===== src/rtl/efi_pkg.sv =====
// rtl/efi_pkg.sv - shared types and defaults for the crank VR front end
// Contents: vr_state_t (IDLE/FIRST/RUN), PERIOD_W, DEFAULT_TIMEOUT
package efi_pkg;

  localparam int PERIOD_W        = 32;
  localparam int DEFAULT_TIMEOUT = 2000000;

  // IDLE: no tooth yet, FIRST: one tooth seen, RUN: tooth period known
  typedef enum logic [1:0] {
    IDLE  = 2'd0,
    FIRST = 2'd1,
    RUN   = 2'd2
  } vr_state_t;

endpackage


===== src/rtl/glitch_filter.sv =====
// rtl/glitch_filter.sv - 2-FF synchronizer plus stability filter for the raw VR input
// Ports:
//   clk, rst : clock, synchronous active-high reset
//   din      : asynchronous raw comparator level
//   level    : filtered level
//   rise     : one-cycle strobe after a filtered 0->1 change
//   fall     : one-cycle strobe after a filtered 1->0 change
module glitch_filter
#(
  parameter int FILT_LEN = 8
) (
  input  logic clk,
  input  logic rst,
  input  logic din,
  output logic level,
  output logic rise,
  output logic fall
);

  logic       sync1;
  logic       sync2;
  logic [7:0] count;
  logic       level_d;
  logic       armed;

  // Synchronizer carries no reset so it always reflects the pin.
  always_ff @(posedge clk) begin
    sync1 <= din;
    sync2 <= sync1;
  end

  always_ff @(posedge clk) begin
    if (rst) begin
      count   <= '0;
      level   <= 1'b0;
      level_d <= 1'b0;
      armed   <= 1'b0;
      rise    <= 1'b0;
      fall    <= 1'b0;
    end else begin
      level_d <= level;
      // A level that was already high when reset released must go low
      // before its rise counts, so rising strobes wait for a low sample.
      rise    <= level & ~level_d & armed;
      fall    <= ~level & level_d;
      if (!sync2 && !level) begin
        armed <= 1'b1;
      end
      if (sync2 == level) begin
        count <= '0;
      end else if (count == 8'(FILT_LEN - 1)) begin
        level <= ~level;
        count <= '0;
      end else begin
        count <= count + 8'd1;
      end
    end
  end

endmodule


===== src/rtl/vr_conditioner.sv =====
// rtl/vr_conditioner.sv - crank VR conditioner: glitch filter, adaptive blanking, period and stall status
// Ports:
//   clk, rst     : EFI clock, synchronous active-high reset
//   vr_raw       : asynchronous raw comparator output
//   en           : enable; low holds the block idle (reject_cnt holds)
//   vr_clean     : cleaned tooth level for the synchronizer
//   tooth_edge   : one-cycle pulse per accepted rising edge
//   period       : cycles between the last two accepted edges
//   period_valid : period holds a real measurement
//   stalled      : no accepted edge within TIMEOUT, or not started
//   reject_cnt   : saturating count of blanked rising edges
module vr_conditioner
#(
  parameter int FILT_LEN    = 8,
  parameter int BLANK_SHIFT = 2,
  parameter int TIMEOUT     = efi_pkg::DEFAULT_TIMEOUT,
  parameter int PERIOD_W    = efi_pkg::PERIOD_W
) (
  input  logic                clk,
  input  logic                rst,
  input  logic                vr_raw,
  input  logic                en,
  output logic                vr_clean,
  output logic                tooth_edge,
  output logic [PERIOD_W-1:0] period,
  output logic                period_valid,
  output logic                stalled,
  output logic [15:0]         reject_cnt
);
  import efi_pkg::*;

  localparam logic [PERIOD_W-1:0] TIMEOUT_CNT = PERIOD_W'(TIMEOUT);

  vr_state_t           state;
  logic [PERIOD_W-1:0] cnt;
  logic [PERIOD_W-1:0] blank;
  logic                filt_level;
  logic                cand_rise;
  logic                cand_fall;
  logic                accept;
  logic                reject;
  logic                timeout;

  glitch_filter #(
    .FILT_LEN(FILT_LEN)
  ) u_filter (
    .clk  (clk),
    .rst  (rst),
    .din  (vr_raw),
    .level(filt_level),
    .rise (cand_rise),
    .fall (cand_fall)
  );

  assign blank = period >> BLANK_SHIFT;

  // A candidate on the timeout cycle takes priority over the stall.
  always_comb begin
    accept  = 1'b0;
    reject  = 1'b0;
    timeout = 1'b0;
    case (state)
      IDLE:  accept = cand_rise;
      FIRST: begin
        accept  = cand_rise;
        timeout = !cand_rise && (cnt == TIMEOUT_CNT);
      end
      RUN: begin
        accept  = cand_rise && (cnt >= blank);
        reject  = cand_rise && (cnt < blank);
        timeout = !cand_rise && (cnt == TIMEOUT_CNT);
      end
      default: ;
    endcase
  end

  always_ff @(posedge clk) begin
    if (rst || !en) begin
      state        <= IDLE;
      cnt          <= '0;
      vr_clean     <= 1'b0;
      tooth_edge   <= 1'b0;
      period       <= '0;
      period_valid <= 1'b0;
      stalled      <= 1'b1;
      if (rst) begin
        reject_cnt <= '0;
      end
    end else begin
      tooth_edge <= accept;
      if (accept) begin
        cnt      <= PERIOD_W'(1);
        vr_clean <= 1'b1;
      end else begin
        if (cnt != '1) begin
          cnt <= cnt + PERIOD_W'(1);
        end
        if (cand_fall) begin
          vr_clean <= 1'b0;
        end
      end
      if (reject && reject_cnt != 16'hFFFF) begin
        reject_cnt <= reject_cnt + 16'd1;
      end
      case (state)
        IDLE: begin
          if (accept) begin
            state   <= FIRST;
            stalled <= 1'b0;
          end
        end
        FIRST: begin
          if (accept) begin
            state        <= RUN;
            period       <= cnt;
            period_valid <= 1'b1;
          end else if (timeout) begin
            state        <= IDLE;
            stalled      <= 1'b1;
            period_valid <= 1'b0;
          end
        end
        RUN: begin
          if (accept) begin
            period <= cnt;
          end else if (timeout) begin
            state        <= IDLE;
            stalled      <= 1'b1;
            period_valid <= 1'b0;
          end
        end
        default: state <= IDLE;
      endcase
    end
  end

endmodule


===== config.mk =====
export PLATFORM = asap7
export DESIGN_NAME = vr_conditioner
export DESIGN_NICKNAME = d
export VERILOG_FILES = /design/src/rtl/efi_pkg.sv /design/src/rtl/glitch_filter.sv /design/src/rtl/vr_conditioner.sv
export SDC_FILE = /design/constraint.sdc
export NUM_CORES = 1
export LEC_CHECK = 0
export ABC_AREA = 1
export BUFFER_PORTS_ARGS = -buffer_cell BUFx2_ASAP7_75t_R
export CORE_ASPECT_RATIO = 0.6
export CORE_UTILIZATION = 61
export CORNER = BC
export CTS_CLUSTER_DIAMETER = 50
export CTS_CLUSTER_SIZE = 16
export DETAILED_ROUTE_END_ITERATION = 16
export GPL_TIMING_DRIVEN = 0
export PLACE_DENSITY = 0.83
export RECOVER_POWER = 100
export SLEW_MARGIN = 5
export SYNTH_ARGS = -nofsm -noshare
export SYNTH_HDL_FRONTEND = slang
export SYNTH_SLANG_ARGS = --single-unit

===== constraint.sdc =====
# times in ps, capacitances in fF
create_clock -name clk -period 330 [get_ports clk]
set_input_delay 66 -clock clk [delete_from_list [all_inputs] [get_ports clk]]
set_output_delay 66 -clock clk [all_outputs]
set_load 10 [all_outputs]

===== asap7_excerpts/config.mk =====
# From asap7/config.mk (excerpt)
# The design's config.mk overrides what is set with ?=.
export DONT_USE_CELLS          = *x1p*_ASAP7* *xp*_ASAP7*
export DONT_USE_CELLS          += SDF* ICG*
export IO_PLACER_H             ?= M4
export IO_PLACER_V             ?= M5
export MIN_ROUTING_LAYER       ?= M2
export MIN_CLK_ROUTING_LAYER   ?= M4
export MAX_ROUTING_LAYER       ?= M7

===== asap7_excerpts/tech.lef =====
# From asap7/lef/asap7_tech_1x_201209.lef (excerpt)
LAYER M2
  TYPE ROUTING ;
  DIRECTION HORIZONTAL ;
  WIDTH 0.018 ;
  PITCH 0.045 0.036 ;
END M2
LAYER M3
  TYPE ROUTING ;
  DIRECTION VERTICAL ;
  PITCH 0.036 ;
  WIDTH 0.018 ;
END M3
LAYER M4
  TYPE ROUTING ;
  DIRECTION HORIZONTAL ;
  PITCH 0.048 ;
  WIDTH 0.024 ;
END M4
LAYER M5
  TYPE ROUTING ;
  DIRECTION VERTICAL ;
  PITCH 0.048 ;
  WIDTH 0.024 ;
END M5
LAYER M6
  TYPE ROUTING ;
  DIRECTION HORIZONTAL ;
  PITCH 0.064 ;
  WIDTH 0.032 ;
END M6
LAYER M7
  TYPE ROUTING ;
  DIRECTION VERTICAL ;
  PITCH 0.064 ;
  WIDTH 0.032 ;
  TYPE ROUTING ;
  DIRECTION VERTICAL ;
END M7
# From asap7/lef/asap7sc7p5t_28_R_1x_220121a.lef (excerpt)
SITE asap7sc7p5t
  CLASS CORE ;
  SIZE 0.054 BY 0.270 ;
END asap7sc7p5t

===== asap7_excerpts/setRC.tcl =====
# From asap7/setRC.tcl (excerpt)
# Resistance in kohm and capacitance in fF, per um of wire. Final timing uses extracted values instead.
set_layer_rc -layer M2 -resistance 4.62311E-02 -capacitance 1.84542E-01
set_layer_rc -layer M3 -resistance 3.63251E-02 -capacitance 1.53955E-01
set_layer_rc -layer M4 -resistance 2.03083E-02 -capacitance 1.89434E-01
set_layer_rc -layer M5 -resistance 1.93005E-02 -capacitance 1.71593E-01
set_layer_rc -layer M6 -resistance 1.18619E-02 -capacitance 1.76146E-01
set_layer_rc -layer M7 -resistance 1.25311E-02 -capacitance 1.47030E-01
set_wire_rc -signal -resistance 3.23151E-02 -capacitance 1.73323E-01
set_wire_rc -clock -resistance 5.13971E-02 -capacitance 1.44549E-01

===== asap7_excerpts/cells.lib =====
/* An excerpt, not the whole library; the values are those that the flow read. It holds, for a
   selection of cell families, the type with the most total area after synthesis of run 1. Some
   cells of the worst setup path after layout of run 1 are included. Some of that path's arcs have
   their delay table, with only the index points near the path's slews and loads. Units and nominal
   conditions, the same in each file, are given once. Other cells, attributes and tables are
   omitted. */
/* asap7/lib/NLDM/asap7sc7p5t_AO_RVT_FF_nldm_211120.lib.gz */
library (asap7sc7p5t_AO_RVT_FF_nldm_211120) {
  delay_model : table_lookup;
  capacitive_load_unit (1,ff);
  leakage_power_unit : "1pW";
  time_unit : "1ps";
  voltage_unit : "1V";
  nom_temperature : 0;
  nom_voltage : 0.77;
  operating_conditions (PVT_0P77V_0C) {
    process : 1;
    temperature : 0;
    voltage : 0.77;
  }
  lu_table_template (delay_template_7x7_x1) {
    variable_1 : input_net_transition;
    variable_2 : total_output_net_capacitance;
  }
  cell (AOI21x1_ASAP7_75t_R) {
    area : 0.11664;
    leakage_power () {
      value : 80.7926;
    }
    pin (Y) {
      direction : output;
      function : "(!A1 * !B) + (!A2 * !B)";
      timing () {
        related_pin : "A2";
        timing_sense : negative_unate;
        timing_type : combinational;
        cell_rise (delay_template_7x7_x1) {
          index_1 ("10, 20, 40");
          index_2 ("1.44, 2.88, 5.76, 11.52");
          values ( \
            "10.6628, 14.3608, 21.6687, 36.3202", \
            "12.7651, 16.7629, 24.143, 38.7732", \
            "15.8286, 20.4805, 28.7235, 43.594" \
          );
        }
      }
    }
    pin (A1) {
      direction : input;
      capacitance : 1.23979;
    }
    pin (A2) {
      direction : input;
      capacitance : 1.08977;
    }
    pin (B) {
      direction : input;
      capacitance : 1.24162;
    }
  }
}
/* asap7/lib/NLDM/asap7sc7p5t_INVBUF_RVT_FF_nldm_220122.lib.gz */
library (asap7sc7p5t_INVBUF_RVT_FF_nldm_211120) {
  lu_table_template (delay_template_7x7_x1) {
    variable_1 : input_net_transition;
    variable_2 : total_output_net_capacitance;
  }
  cell (BUFx2_ASAP7_75t_R) {
    area : 0.0729;
    pin (Y) {
      direction : output;
      function : "A";
      timing () {
        related_pin : "A";
        timing_sense : positive_unate;
        timing_type : combinational;
        cell_fall (delay_template_7x7_x1) {
          index_1 ("20, 40, 80");
          index_2 ("5.76, 11.52, 23.04");
          values ( \
            "24.1683, 31.066, 44.5322", \
            "29.1814, 36.1697, 49.6531", \
            "36.0939, 43.2757, 56.7233" \
          );
        }
      }
    }
    pin (A) {
      direction : input;
      capacitance : 0.577042;
    }
  }
  cell (INVx1_ASAP7_75t_R) {
    area : 0.04374;
    pin (Y) {
      direction : output;
      function : "!A";
      timing () {
        related_pin : "A";
        timing_sense : negative_unate;
        timing_type : combinational;
        cell_rise (delay_template_7x7_x1) {
          index_1 ("10, 20, 40, 80");
          index_2 ("2.88, 5.76");
          values ( \
            "12.5882, 20.1878", \
            "16.0743, 23.6779", \
            "21.4407, 30.6086", \
            "28.861, 41.2033" \
          );
        }
      }
    }
    pin (A) {
      direction : input;
      capacitance : 0.683716;
    }
  }
}
/* asap7/lib/NLDM/asap7sc7p5t_SIMPLE_RVT_FF_nldm_211120.lib.gz */
library (asap7sc7p5t_SIMPLE_RVT_FF_nldm_250407) {
  cell (NAND2x1_ASAP7_75t_R) {
    area : 0.08748;
    cell_leakage_power : 73.0228;
    leakage_power () {
      value : 73.0228;
    }
    pin (Y) {
      direction : output;
      function : "(!A) + (!B)";
    }
    pin (A) {
      direction : input;
      capacitance : 1.07898;
    }
    pin (B) {
      direction : input;
      capacitance : 1.08055;
    }
  }
}
/* asap7/lib/NLDM/asap7sc7p5t_SEQ_RVT_FF_nldm_220123.lib */
library (asap7sc7p5t_SEQ_RVT_FF_nldm_220123) {
  lu_table_template (delay_template_7x7) {
    variable_1 : input_net_transition;
    variable_2 : total_output_net_capacitance;
  }
  cell (DFFHQNx1_ASAP7_75t_R) {
    area : 0.2916;
    leakage_power () {
      value : 150.698;
    }
    pin (QN) {
      direction : output;
      function : "IQN";
      timing () {
        related_pin : "CLK";
        timing_sense : non_unate;
        timing_type : rising_edge;
        cell_fall (delay_template_7x7) {
          index_1 ("20, 40, 80");
          index_2 ("2.88, 5.76");
          values ( \
            "45.8049, 54.6668", \
            "49.7248, 58.5865", \
            "54.8955, 63.7651" \
          );
        }
      }
    }
    pin (CLK) {
      direction : input;
      capacitance : 0.52201;
    }
    pin (D) {
      direction : input;
      capacitance : 0.62135;
    }
    ff (IQN,IQNN) {
      clocked_on : "CLK";
      next_state : "!D";
    }
  }
}

== Word level (Yosys, flattened, before mapping) ==
Index checks and enable logic that the tools add are counted.
Word-level totals
  register bits after elaboration: 101
  input port bits: 4
  word-level logic and storage cells: 89
Operators by class
  add/subtract/negate cells: 3
  order comparisons: 2
  eq/ne operators: 12
  muxes and demuxes: 23
  bitwise operators: 6
  reductions and logical operators: 26
Operators with widths (number)
  two-way mux 16 bit: 3
  adder 32 x 1 -> 32 bit, second input constant: 1
  == test 32 x 21 -> 1 bit, second input constant: 1
  >= comparator 32 x 30 -> 1 bit: 1
  < comparator 32 x 30 -> 1 bit: 1
  != test 32 bit, second input constant: 1
  adder 16 x 1 -> 16 bit, second input constant: 1
  != test 16 bit, second input constant: 1
  two-way mux 1 bit: 12
  AND reduction 2 bit: 5
  nonzero test 2 bit: 5
  adder 8 x 1 -> 8 bit, second input constant: 1
  == test 8 x 3 -> 1 bit, second input constant: 1
  two-way mux 2 bit: 4
  != test 2 bit, second input constant: 4
  case mux 1 bit (2 select lines): 3
  case mux 2 bit (3 select lines): 1
  OR reduction 2 bit: 3
  logical AND 1 bit: 5
  zero test 1 bit: 4
  AND reduction 4 bit: 1
  bitwise AND 1 bit: 3
  NOT 1 bit: 3
  OR reduction 3 bit: 1
  6 further kinds: 6

== Logic depth before layout (Yosys ltp) ==
Gate-level depths: netlist of run 1.
  word-level depth: 6
  depth in mapped cells: 13

== Modules after synthesis ==
A second synthesis of run 1 with hierarchy kept.
Second synthesis, totals
  cell total of the unflattened synthesis: 857
  area, all modules: 107.221 µm²
By module, submodules not included
  vr_conditioner: times used 1, cells each 779, area an instance 97.176 µm², seq. area each 25.078 µm²
  glitch_filter: times used 1, cells each 78, area an instance 10.046 µm², seq. area each 4.374 µm²

== Worst setup path after synthesis of run 1 ==
No wires, ideal clock.
  path type: flip-flop to flip-flop
  start point: register reject_cnt[3]
  end point: register reject_cnt[14]
  library setup time: 15.3 ps
  arrival time: 246.5 ps
  data required time: 314.7 ps
  slack: 68.2 ps
  stages on the path, launching flop included: 10
  period minus slack after synthesis: 261.8 ps
  cells stage by stage: DFFHQNx1 INVx1 AND3x1 AND3x4 NAND3x1 NOR3x1 NOR3x1 BUFx3 OAI21x1 NAND2x1
Between the ends
  longest elaborated chain between the ends: 4
RTL lines
  start: declaration: line vr_conditioner.sv:28  | output logic [15:0] reject_cnt
  start signal: assignment: line vr_conditioner.sv:103  | reject_cnt <= reject_cnt + 16'd1;
  parallel branches: the longest is 4 deep, another holds adder 16 x 1 -> 16 bit
Several ways; the timed one is not identified. The select of a mux whose other input is x is not followed.
A chain may end at the register's enable or synchronous reset.

== Worst setup path after layout of run 1 ==
  start point: register cnt[13]
  end point: register cnt[22]
Between the ends
  longest elaborated chain between the ends: 4
RTL lines
  start: declaration: line vr_conditioner.sv:35  | logic [PERIOD_W-1:0] cnt;
  start signal: assignment: line vr_conditioner.sv:96  | cnt <= cnt + PERIOD_W'(1);
  >= comparator 32 x 30 -> 1 bit: line vr_conditioner.sv:69  | accept = cand_rise && (cnt >= blank);
  logical AND 1 bit: line vr_conditioner.sv:69
  case mux 1 bit (2 select lines): line vr_conditioner.sv:62  | case (state)
  OR reduction 2 bit (no source line)
Parallel ways exist; a longest one is shown, timed or not.

== Cells and area after synthesis of run 1, for the excerpt's cell types ==
Cells by type
  DFFHQNx1: number 101, area of all instances 29.452 µm²
  NAND2x1: number 123, area of all instances 10.760 µm²
  AOI21x1: number 84, area of all instances 9.798 µm²
  INVx1: number 112, area of all instances 4.899 µm²
  BUFx2: number 10, area of all instances 0.729 µm²
  other types (25): number 329, area of all instances 36.144 µm²
  total: number 759, area of all instances 91.781 µm²

== Worst setup path after layout of run 1, arc by arc ==
With extracted wires. A load is pins plus wire; the timer also models wire resistance, so a delay can differ from the table's value at that load.
Launch
  path type: flip-flop to flip-flop
  launch clock arrival: 49.7 ps
Arc by arc
  DFFHQNx1: timing arc CLK -> QN, transitions rise -> fall, input wire delay 0.0 ps, input transition 23.1 ps, fanout 5, load 5.22 fF, cell delay 53.2 ps
  INVx1: timing arc A -> Y, transitions fall -> rise, input wire delay 0.8 ps, input transition 37.6 ps, fanout 3, load 3.35 fF, cell delay 22.1 ps
  NAND2x1: timing arc B -> Y, transitions rise -> fall, input wire delay 0.4 ps, input transition 28.9 ps, fanout 2, load 2.65 fF, cell delay 14.6 ps
  NAND2x1: timing arc A -> Y, transitions fall -> rise, input wire delay 0.2 ps, input transition 19.7 ps, fanout 1, load 1.33 fF, cell delay 14.2 ps
  NOR2x1: timing arc A -> Y, transitions rise -> fall, input wire delay 0.1 ps, input transition 15.4 ps, fanout 1, load 1.25 fF, cell delay 11.2 ps
  NAND2x1: timing arc B -> Y, transitions fall -> rise, input wire delay 0.2 ps, input transition 12.2 ps, fanout 2, load 2.17 fF, cell delay 12.6 ps
  NOR2x1: timing arc A -> Y, transitions rise -> fall, input wire delay 0.1 ps, input transition 19.8 ps, fanout 2, load 2.20 fF, cell delay 15.0 ps
  AOI21x1: timing arc A2 -> Y, transitions fall -> rise, input wire delay 0.1 ps, input transition 17.5 ps, fanout 1, load 1.86 fF, cell delay 13.3 ps
  OAI21x1: timing arc A2 -> Y, transitions rise -> fall, input wire delay 0.3 ps, input transition 17.9 ps, fanout 3, load 4.06 fF, cell delay 15.3 ps
  AOI21x1: timing arc A2 -> Y, transitions fall -> rise, input wire delay 0.3 ps, input transition 25.6 ps, fanout 7, load 9.04 fF, cell delay 33.3 ps
  NAND2x2: timing arc B -> Y, transitions rise -> fall, input wire delay 0.6 ps, input transition 59.7 ps, fanout 4, load 3.92 fF, cell delay 15.6 ps
  BUFx2: timing arc A -> Y, transitions fall -> fall, input wire delay 0.5 ps, input transition 22.7 ps, fanout 10, load 14.49 fF, cell delay 33.6 ps
  AOI21x1: timing arc B -> Y, transitions fall -> rise, input wire delay 3.5 ps, input transition 43.4 ps, fanout 1, load 0.97 fF, cell delay 16.1 ps
At the end point
  arrival time: 326.8 ps
  data required time: 368.5 ps
  slack: 41.8 ps

==> results.json, run 1 <==
{
  "antenna_left": 0,
  "insertion_delay_ps": 51,
  "finalNetCount": 828,
  "mostFrequentLayoutCell": "NAND2x1",
  "seq_area_frac_synth": 0.321,
  "dieArea_um2": 205,
  "drt_iter0_markers": 124,
  "cts_tree": "built",
  "routed_wl_um": 1690,
  "post-route-util": 0.689,
  "htree_levels": 3,
  "tns_ps": 0,
  "startpoint_type": "flip-flop",
  "dp_hpwl_um": 1360,
  "numCtsBuffers": 9,
  "cp_max_fo": 10,
  "hp-class": "in2reg",
  "status": "completed",
  "port_buffers": 54,
  "route.m4.wl_um": 143,
  "cts_max_path_buffers": 2,
  "num_antenna_cells": 0,
  "cts_root_buf": "BUFx4",
  "io_pins": 56,
  "rsz0062_at_grt": "false",
  "routedWlPerCell_um": 1.89,
  "grt_pass1_wl_um": 2780,
  "worst_setup_path_end_kind": "flip-flop",
  "ys_types": 30,
  "grt_pass1_vias": 5936,
  "drt-m2-wl_um": 734,
  "rows": 34,
  "syn_inst": 759,
  "syn_avg_cell_area_um2": 0.121,
  "tightestPinTransition_ps": 59.8,
  "cts_resized": 0,
  "cap_violations": 0,
  "wl_m3_um": 778,
  "synth_fp_nets": 763,
  "synth-compound-area-share": 0.215,
  "maxSlewViolCount": 0,
  "num_vias": 6373,
  "yosys.area_share.simple": 0.290,
  "grt_max_degree": 19,
  "max_slew_margin": 0.813,
  "initial_core_util": 0.634,
  "dr.pass1.iters": 4,
  "top_layer": "M5",
  "setup_viol": 0,
  "crit_type": "reg2reg",
  "clkTransAtPathRegs_ps": 25,
  "postCtsSetupRepairBufs": 0,
  "p_leak_nw": 66.3,
  "fp.coreArea_um2": 145,
  "drive_above_1_share": 0.230,
  "critPathRequiredTime_ps": 369,
  "p_per_area_nw_per_um2": 7900,
  "worstPathArrival_ps": 327,
  "syn_area_um2": 91.8,
  "post-route-period-util": 0.873,
  "fmax_mhz": 3470,
  "grt.overflow.total": 0,
  "synth_comb_area_leader": "simple AND/OR/NAND/NOR gates",
  "ys_warn_count": 1,
  "hold_viol": 0,
  "yosys.area_share.adder": 0,
  "final_cell_mix": "123 x NAND2x1, 116 x INVx1, 101 x DFFHQNx1",
  "ys_seq_elements": 101,
  "fin_skew_ps": 4.53,
  "vdd.ir_drop.worst_uv": 3170,
  "cts_hold_buf": 0,
  "syn2layout_area_growth_pct": 8.71,
  "synthXorXnorAreaFrac": 0.0909,
  "drc_errors": 0,
  "fin_crit_ps": 288,
  "die_w_um": 17.8,
  "gp_congestion": 0.609,
  "die_height_um": 11.5,
  "cts.sinks": 101,
  "track_usage": 0.101,
  "n_fill_cell": 750,
  "viasPerCell": 7.10
}
-- cell families (layout without fill, tap and decap cells) --
family                    after synthesis  after routing
and+or+nand+nor                       286            286
AOI/OAI and AO/OA                     174            174
buffers and inverters                 146            216
DFF                                   101            101
xor gates and xnor gates               52             52
-- flip-flops by register name (all words and copies together), names as in the netlist, 2 cells and up --
| signal | flops |
|---|---|
| cnt | 32 |
| period | 32 |
| reject_cnt | 16 |
| state | 2 |
| u_filter.count | 8 |
-- final timing paths --
check	to	start	slack, ps	cells past startpoint
max	cnt[22]	cnt[13]	42	12
min	u_filter.sync1	vr_raw	12	1
max reg2reg	cnt[22]	cnt[13]	42	12
min reg2reg	u_filter.sync2	u_filter.sync1	29	1
-- worst max-delay path: stages (launching register included) --
cell and delay (ps):
DFFHQNx1 53, INVx1 22, NAND2x1 15, NAND2x1 14, NOR2x1 11, NAND2x1 13, NOR2x1 15, AOI21x1 13
OAI21x1 15, AOI21x1 33, NAND2x2 16, BUFx2 34, AOI21x1 16
-- routing by layer --
layer / vias up / global-route usage
M7: - / 0
M6: 0 / 0
M5: 0 / 0.0158
M4: 54 / 0.0230
M3: 323 / 0.191
M2: 3473 / 0.261
M1: 2523 / -
-- per-stage QoR --
step / instances / hold WS (ps) / power (mW) / worst slack, ps / instance area [um2]
finish: 897 / 12.3 / 0.788 / 41.8 / 99.8
global route: 897 / 9.23 / 0.801 / 28.7 / 99.8
global placement: 881 / 28.7 / 0.506 / 59.4 / 97.7
floorplan: 759 / 28.2 / 0.502 / 68.2 / 91.8
detailed placement: 881 / 28.8 / 0.506 / 58.2 / 97.7
CTS: 897 / 10.5 / 0.789 / 55.7 / 100
-- report_power, final --
| part | internal (mW) | switching [mW] |
|---|---|---|
| registers | 0.459 | 0.00130 |
| clock network | 0.121 | 0.179 |
| logic | 0.00705 | 0.0199 |
-- area by class of cell --
cell class	instances	area, um2	share of cell area
Clock buffer	10	1.36	0.0136
Timing Repair Buffer	54	3.94	0.0395
Sequential cell	101	29.5	0.295
Clock inverter	6	1.02	0.0102
Multi-Input combinational cell	512	54.6	0.548
Tap cell	68	1.98	0.0199
Buffer	25	2.03	0.0203
Inverter	121	5.37	0.0538
-- Yosys cell counts, drive strengths merged --
cell / number / area (um2)
NAND2: 126 / 11.2
INV: 121 / 5.42
DFFHQN: 101 / 29.5
AOI21: 84 / 9.80
NOR2: 79 / 7.09
OAI21: 63 / 7.35
XOR2: 48 / 7.70
AND3: 34 / 3.09
BUF: 25 / 2.16
AND2: 16 / 1.40
OA21: 14 / 1.43
AO21: 12 / 1.06
AND4: 9 / 0.919
NAND3: 8 / 1.28
OR4: 5 / 0.510
NOR3: 4 / 0.642
XNOR2: 4 / 0.642
AND5: 2 / 0.233
OA211: 1 / 0.117
OR2: 1 / 0.0875
OR3: 1 / 0.0875
OR5: 1 / 0.117
Power figures use the tool's default switching activity.
==> inputs of run 2 (changes only) <==
--- a/config.mk
+++ b/config.mk
@@ -7,14 +7,16 @@
 export LEC_CHECK = 0
 export ABC_AREA = 1
 export BUFFER_PORTS_ARGS = -buffer_cell BUFx2_ASAP7_75t_R
+export CELL_PAD_IN_SITES_DETAIL_PLACEMENT = 1
+export CELL_PAD_IN_SITES_GLOBAL_PLACEMENT = 2
 export CORE_ASPECT_RATIO = 0.6
-export CORE_UTILIZATION = 61
+export CORE_UTILIZATION = 39
 export CORNER = BC
-export CTS_CLUSTER_DIAMETER = 50
+export CTS_CLUSTER_DIAMETER = 5
 export CTS_CLUSTER_SIZE = 16
 export DETAILED_ROUTE_END_ITERATION = 16
 export GPL_TIMING_DRIVEN = 0
-export PLACE_DENSITY = 0.83
+export PLACE_DENSITY_LB_ADDON = 0.1
 export RECOVER_POWER = 100
 export SLEW_MARGIN = 5
 export SYNTH_ARGS = -nofsm -noshare
==> results.json, run 2 (synthesis results as in run 1) <==
{
  "track_usage": 0.0807,
  "post-route-util": 0.435,
  "pwr-share-clk": 0.376,
  "crit_slowest_cell": "DFFHQNx1",
  "p_seq_frac": 0.589,
  "fmax_mhz": 3320,
  "dp_hpwl_um": 1600,
  "cap_violations": 0,
  "final_cell_mix": "124 x NAND2x1, 116 x INVx1, 101 x DFFHQNx1",
  "cp_max_fo": 7,
  "p_sw_uw": 184,
  "maxSlewViolCount": 0,
  "finalNetCount": 828,
  "postCtsSetupRepairBufs": 0,
  "fin_area_um2": 99.7,
  "place_area_um2": 98.2,
  "top_regs": "cnt x32, period x32, reject_cnt x16",
  "grt_max_degree": 16,
  "viasPerCell": 6.82,
  "setup_viol": 0,
  "grt_pass1_vias": 6103,
  "die_w_um": 21.8,
  "cts_hold_buf": 0,
  "worstPathArrival_ps": 348,
  "insertion_delay_ps": 53,
  "crit_type": "reg2reg",
  "num_vias": 6237,
  "routedWlPerCell_um": 2.15,
  "htree_levels": 3,
  "critPathRequiredTime_ps": 377,
  "numCtsBuffers": 9,
  "hold_viol": 0,
  "hp-class": "in2reg",
  "cts.sinks": 101,
  "finalPower_uw": 781,
  "dr.pass1.iters": 3,
  "gp_congestion": 0.550,
  "rows": 43,
  "worst-path-buf-inv": 3,
  "startpoint_type": "flip-flop",
  "tightestPinTransition_ps": 57.7,
  "rsz0062_at_grt": "false",
  "mostFrequentLayoutCell": "NAND2x1",
  "p_comb_frac": 0.035,
  "die_height_um": 13.9,
  "cts_tree": "built",
  "worst_path_largest_cell_delay_ps": 50,
  "grt_pass1_wl_um": 3110,
  "cp_top_family": "simple AND/OR/NAND/NOR gates",
  "cts_max_path_buffers": 2,
  "fin_crit_ps": 301,
  "fp.coreArea_um2": 229,
  "drc_errors": 0,
  "path_cells": "INVx1 -> AND2x2 -> NAND3x1 -> INVx2 -> NAND2x2 -> NOR2x1 -> NAND3x1 -> NOR2x2 -> INVx1 -> NAND2x1 -> XOR2x2 -> NOR2x2",
  "grt.overflow.total": 0,
  "cts_resized": 0,
  "initial_core_util": 0.400,
  "p_per_area_nw_per_um2": 7830,
  "dieArea_um2": 303,
  "post-route-period-util": 0.912,
  "p_leak_nw": 66.2,
  "cts_root_buf": "BUFx4",
  "stdcell_count": 915,
  "p_sw_frac": 0.236,
  "num_antenna_cells": 0,
  "dpl.cell_count": 899,
  "routed_wl_um": 1970,
  "clkTransAtPathRegs_ps": 25,
  "tns_ps": 0,
  "io_pins": 56,
  "max_slew_margin": 0.820,
  "worst_setup_path_end_kind": "flip-flop",
  "vdd.ir_drop.worst_uv": 4530,
  "fin_skew_ps": 5.21,
  "syn2layout_area_growth_pct": 8.66,
  "p_int_uw": 597,
  "drt_iter0_markers": 85,
  "drive_above_1_share": 0.228,
  "port_buffers": 54,
  "status": "completed",
  "antenna_left": 0
}
==> run 2: final timing paths <==
kind,from,slack [ps],endpoint,cells after the start
worst min register to register,u_filter.sync1,29,u_filter.sync2,1
worst min-delay path,vr_raw,12,u_filter.sync1,1
worst max-delay path,cnt[2],29,cnt[19],12
worst max register to register,cnt[2],29,cnt[19],12
==> run 2: per-layer routing <==
| metal | vias to the layer above | wire, um | GRT usage |
|---|---|---|---|
| M1 | 2523 | - | - |
| M2 | 3469 | 994 | 0.213 |
| M3 | 187 | 837 | 0.142 |
| M4 | 58 | 94 | 0.0215 |
| M5 | 0 | 41 | 0.0171 |
| M6 | 0 | 0 | 0 |
| M7 | - | 0 | 0 |
==> run 2: through the flow <==
stage / worst slack, ps / hold slack (ps)
CTS: 48.3 / 9.16
finish: 29.0 / 12.3
detailed placement: 51.7 / 29.3
global route: 17.4 / 8.21
global placement: 50.5 / 28.9
floorplan: 68.2 / 28.2
==> run 2: worst register-to-register path, stage delays in order, from the launching register on <==
cell	delay [ps]
DFFHQNx1	50
INVx1	18
AND2x2	23
NAND3x1	20
INVx2	15
NAND2x2	14
NOR2x1	23
NAND3x1	36
NOR2x2	18
INVx1	28
NAND2x1	17
XOR2x2	26
NOR2x2	7
==> run 2: area by class of cell <==
type	count	area [um2]
fillers	1507	130
multi-input cells	512	54.5
flip-flops and latches	101	29.5
inverters	121	5.37
repair buffers	54	3.94
well taps	86	2.51
plain buffers	25	2.07
clock buffers	14	1.74
clock inverters	2	0.146
==> run 2: power by group through the flow <==
stage          Combinational, mW  Sequential, mW  Clock, mW
2_1_floorplan             0.0235           0.479          0
3_3_place_gp              0.0281           0.479          0
3_5_place_dp              0.0281           0.479          0
4_1_cts                   0.0282           0.460      0.300
5_1_grt                   0.0289           0.460      0.313
6_report                  0.0272           0.460      0.294
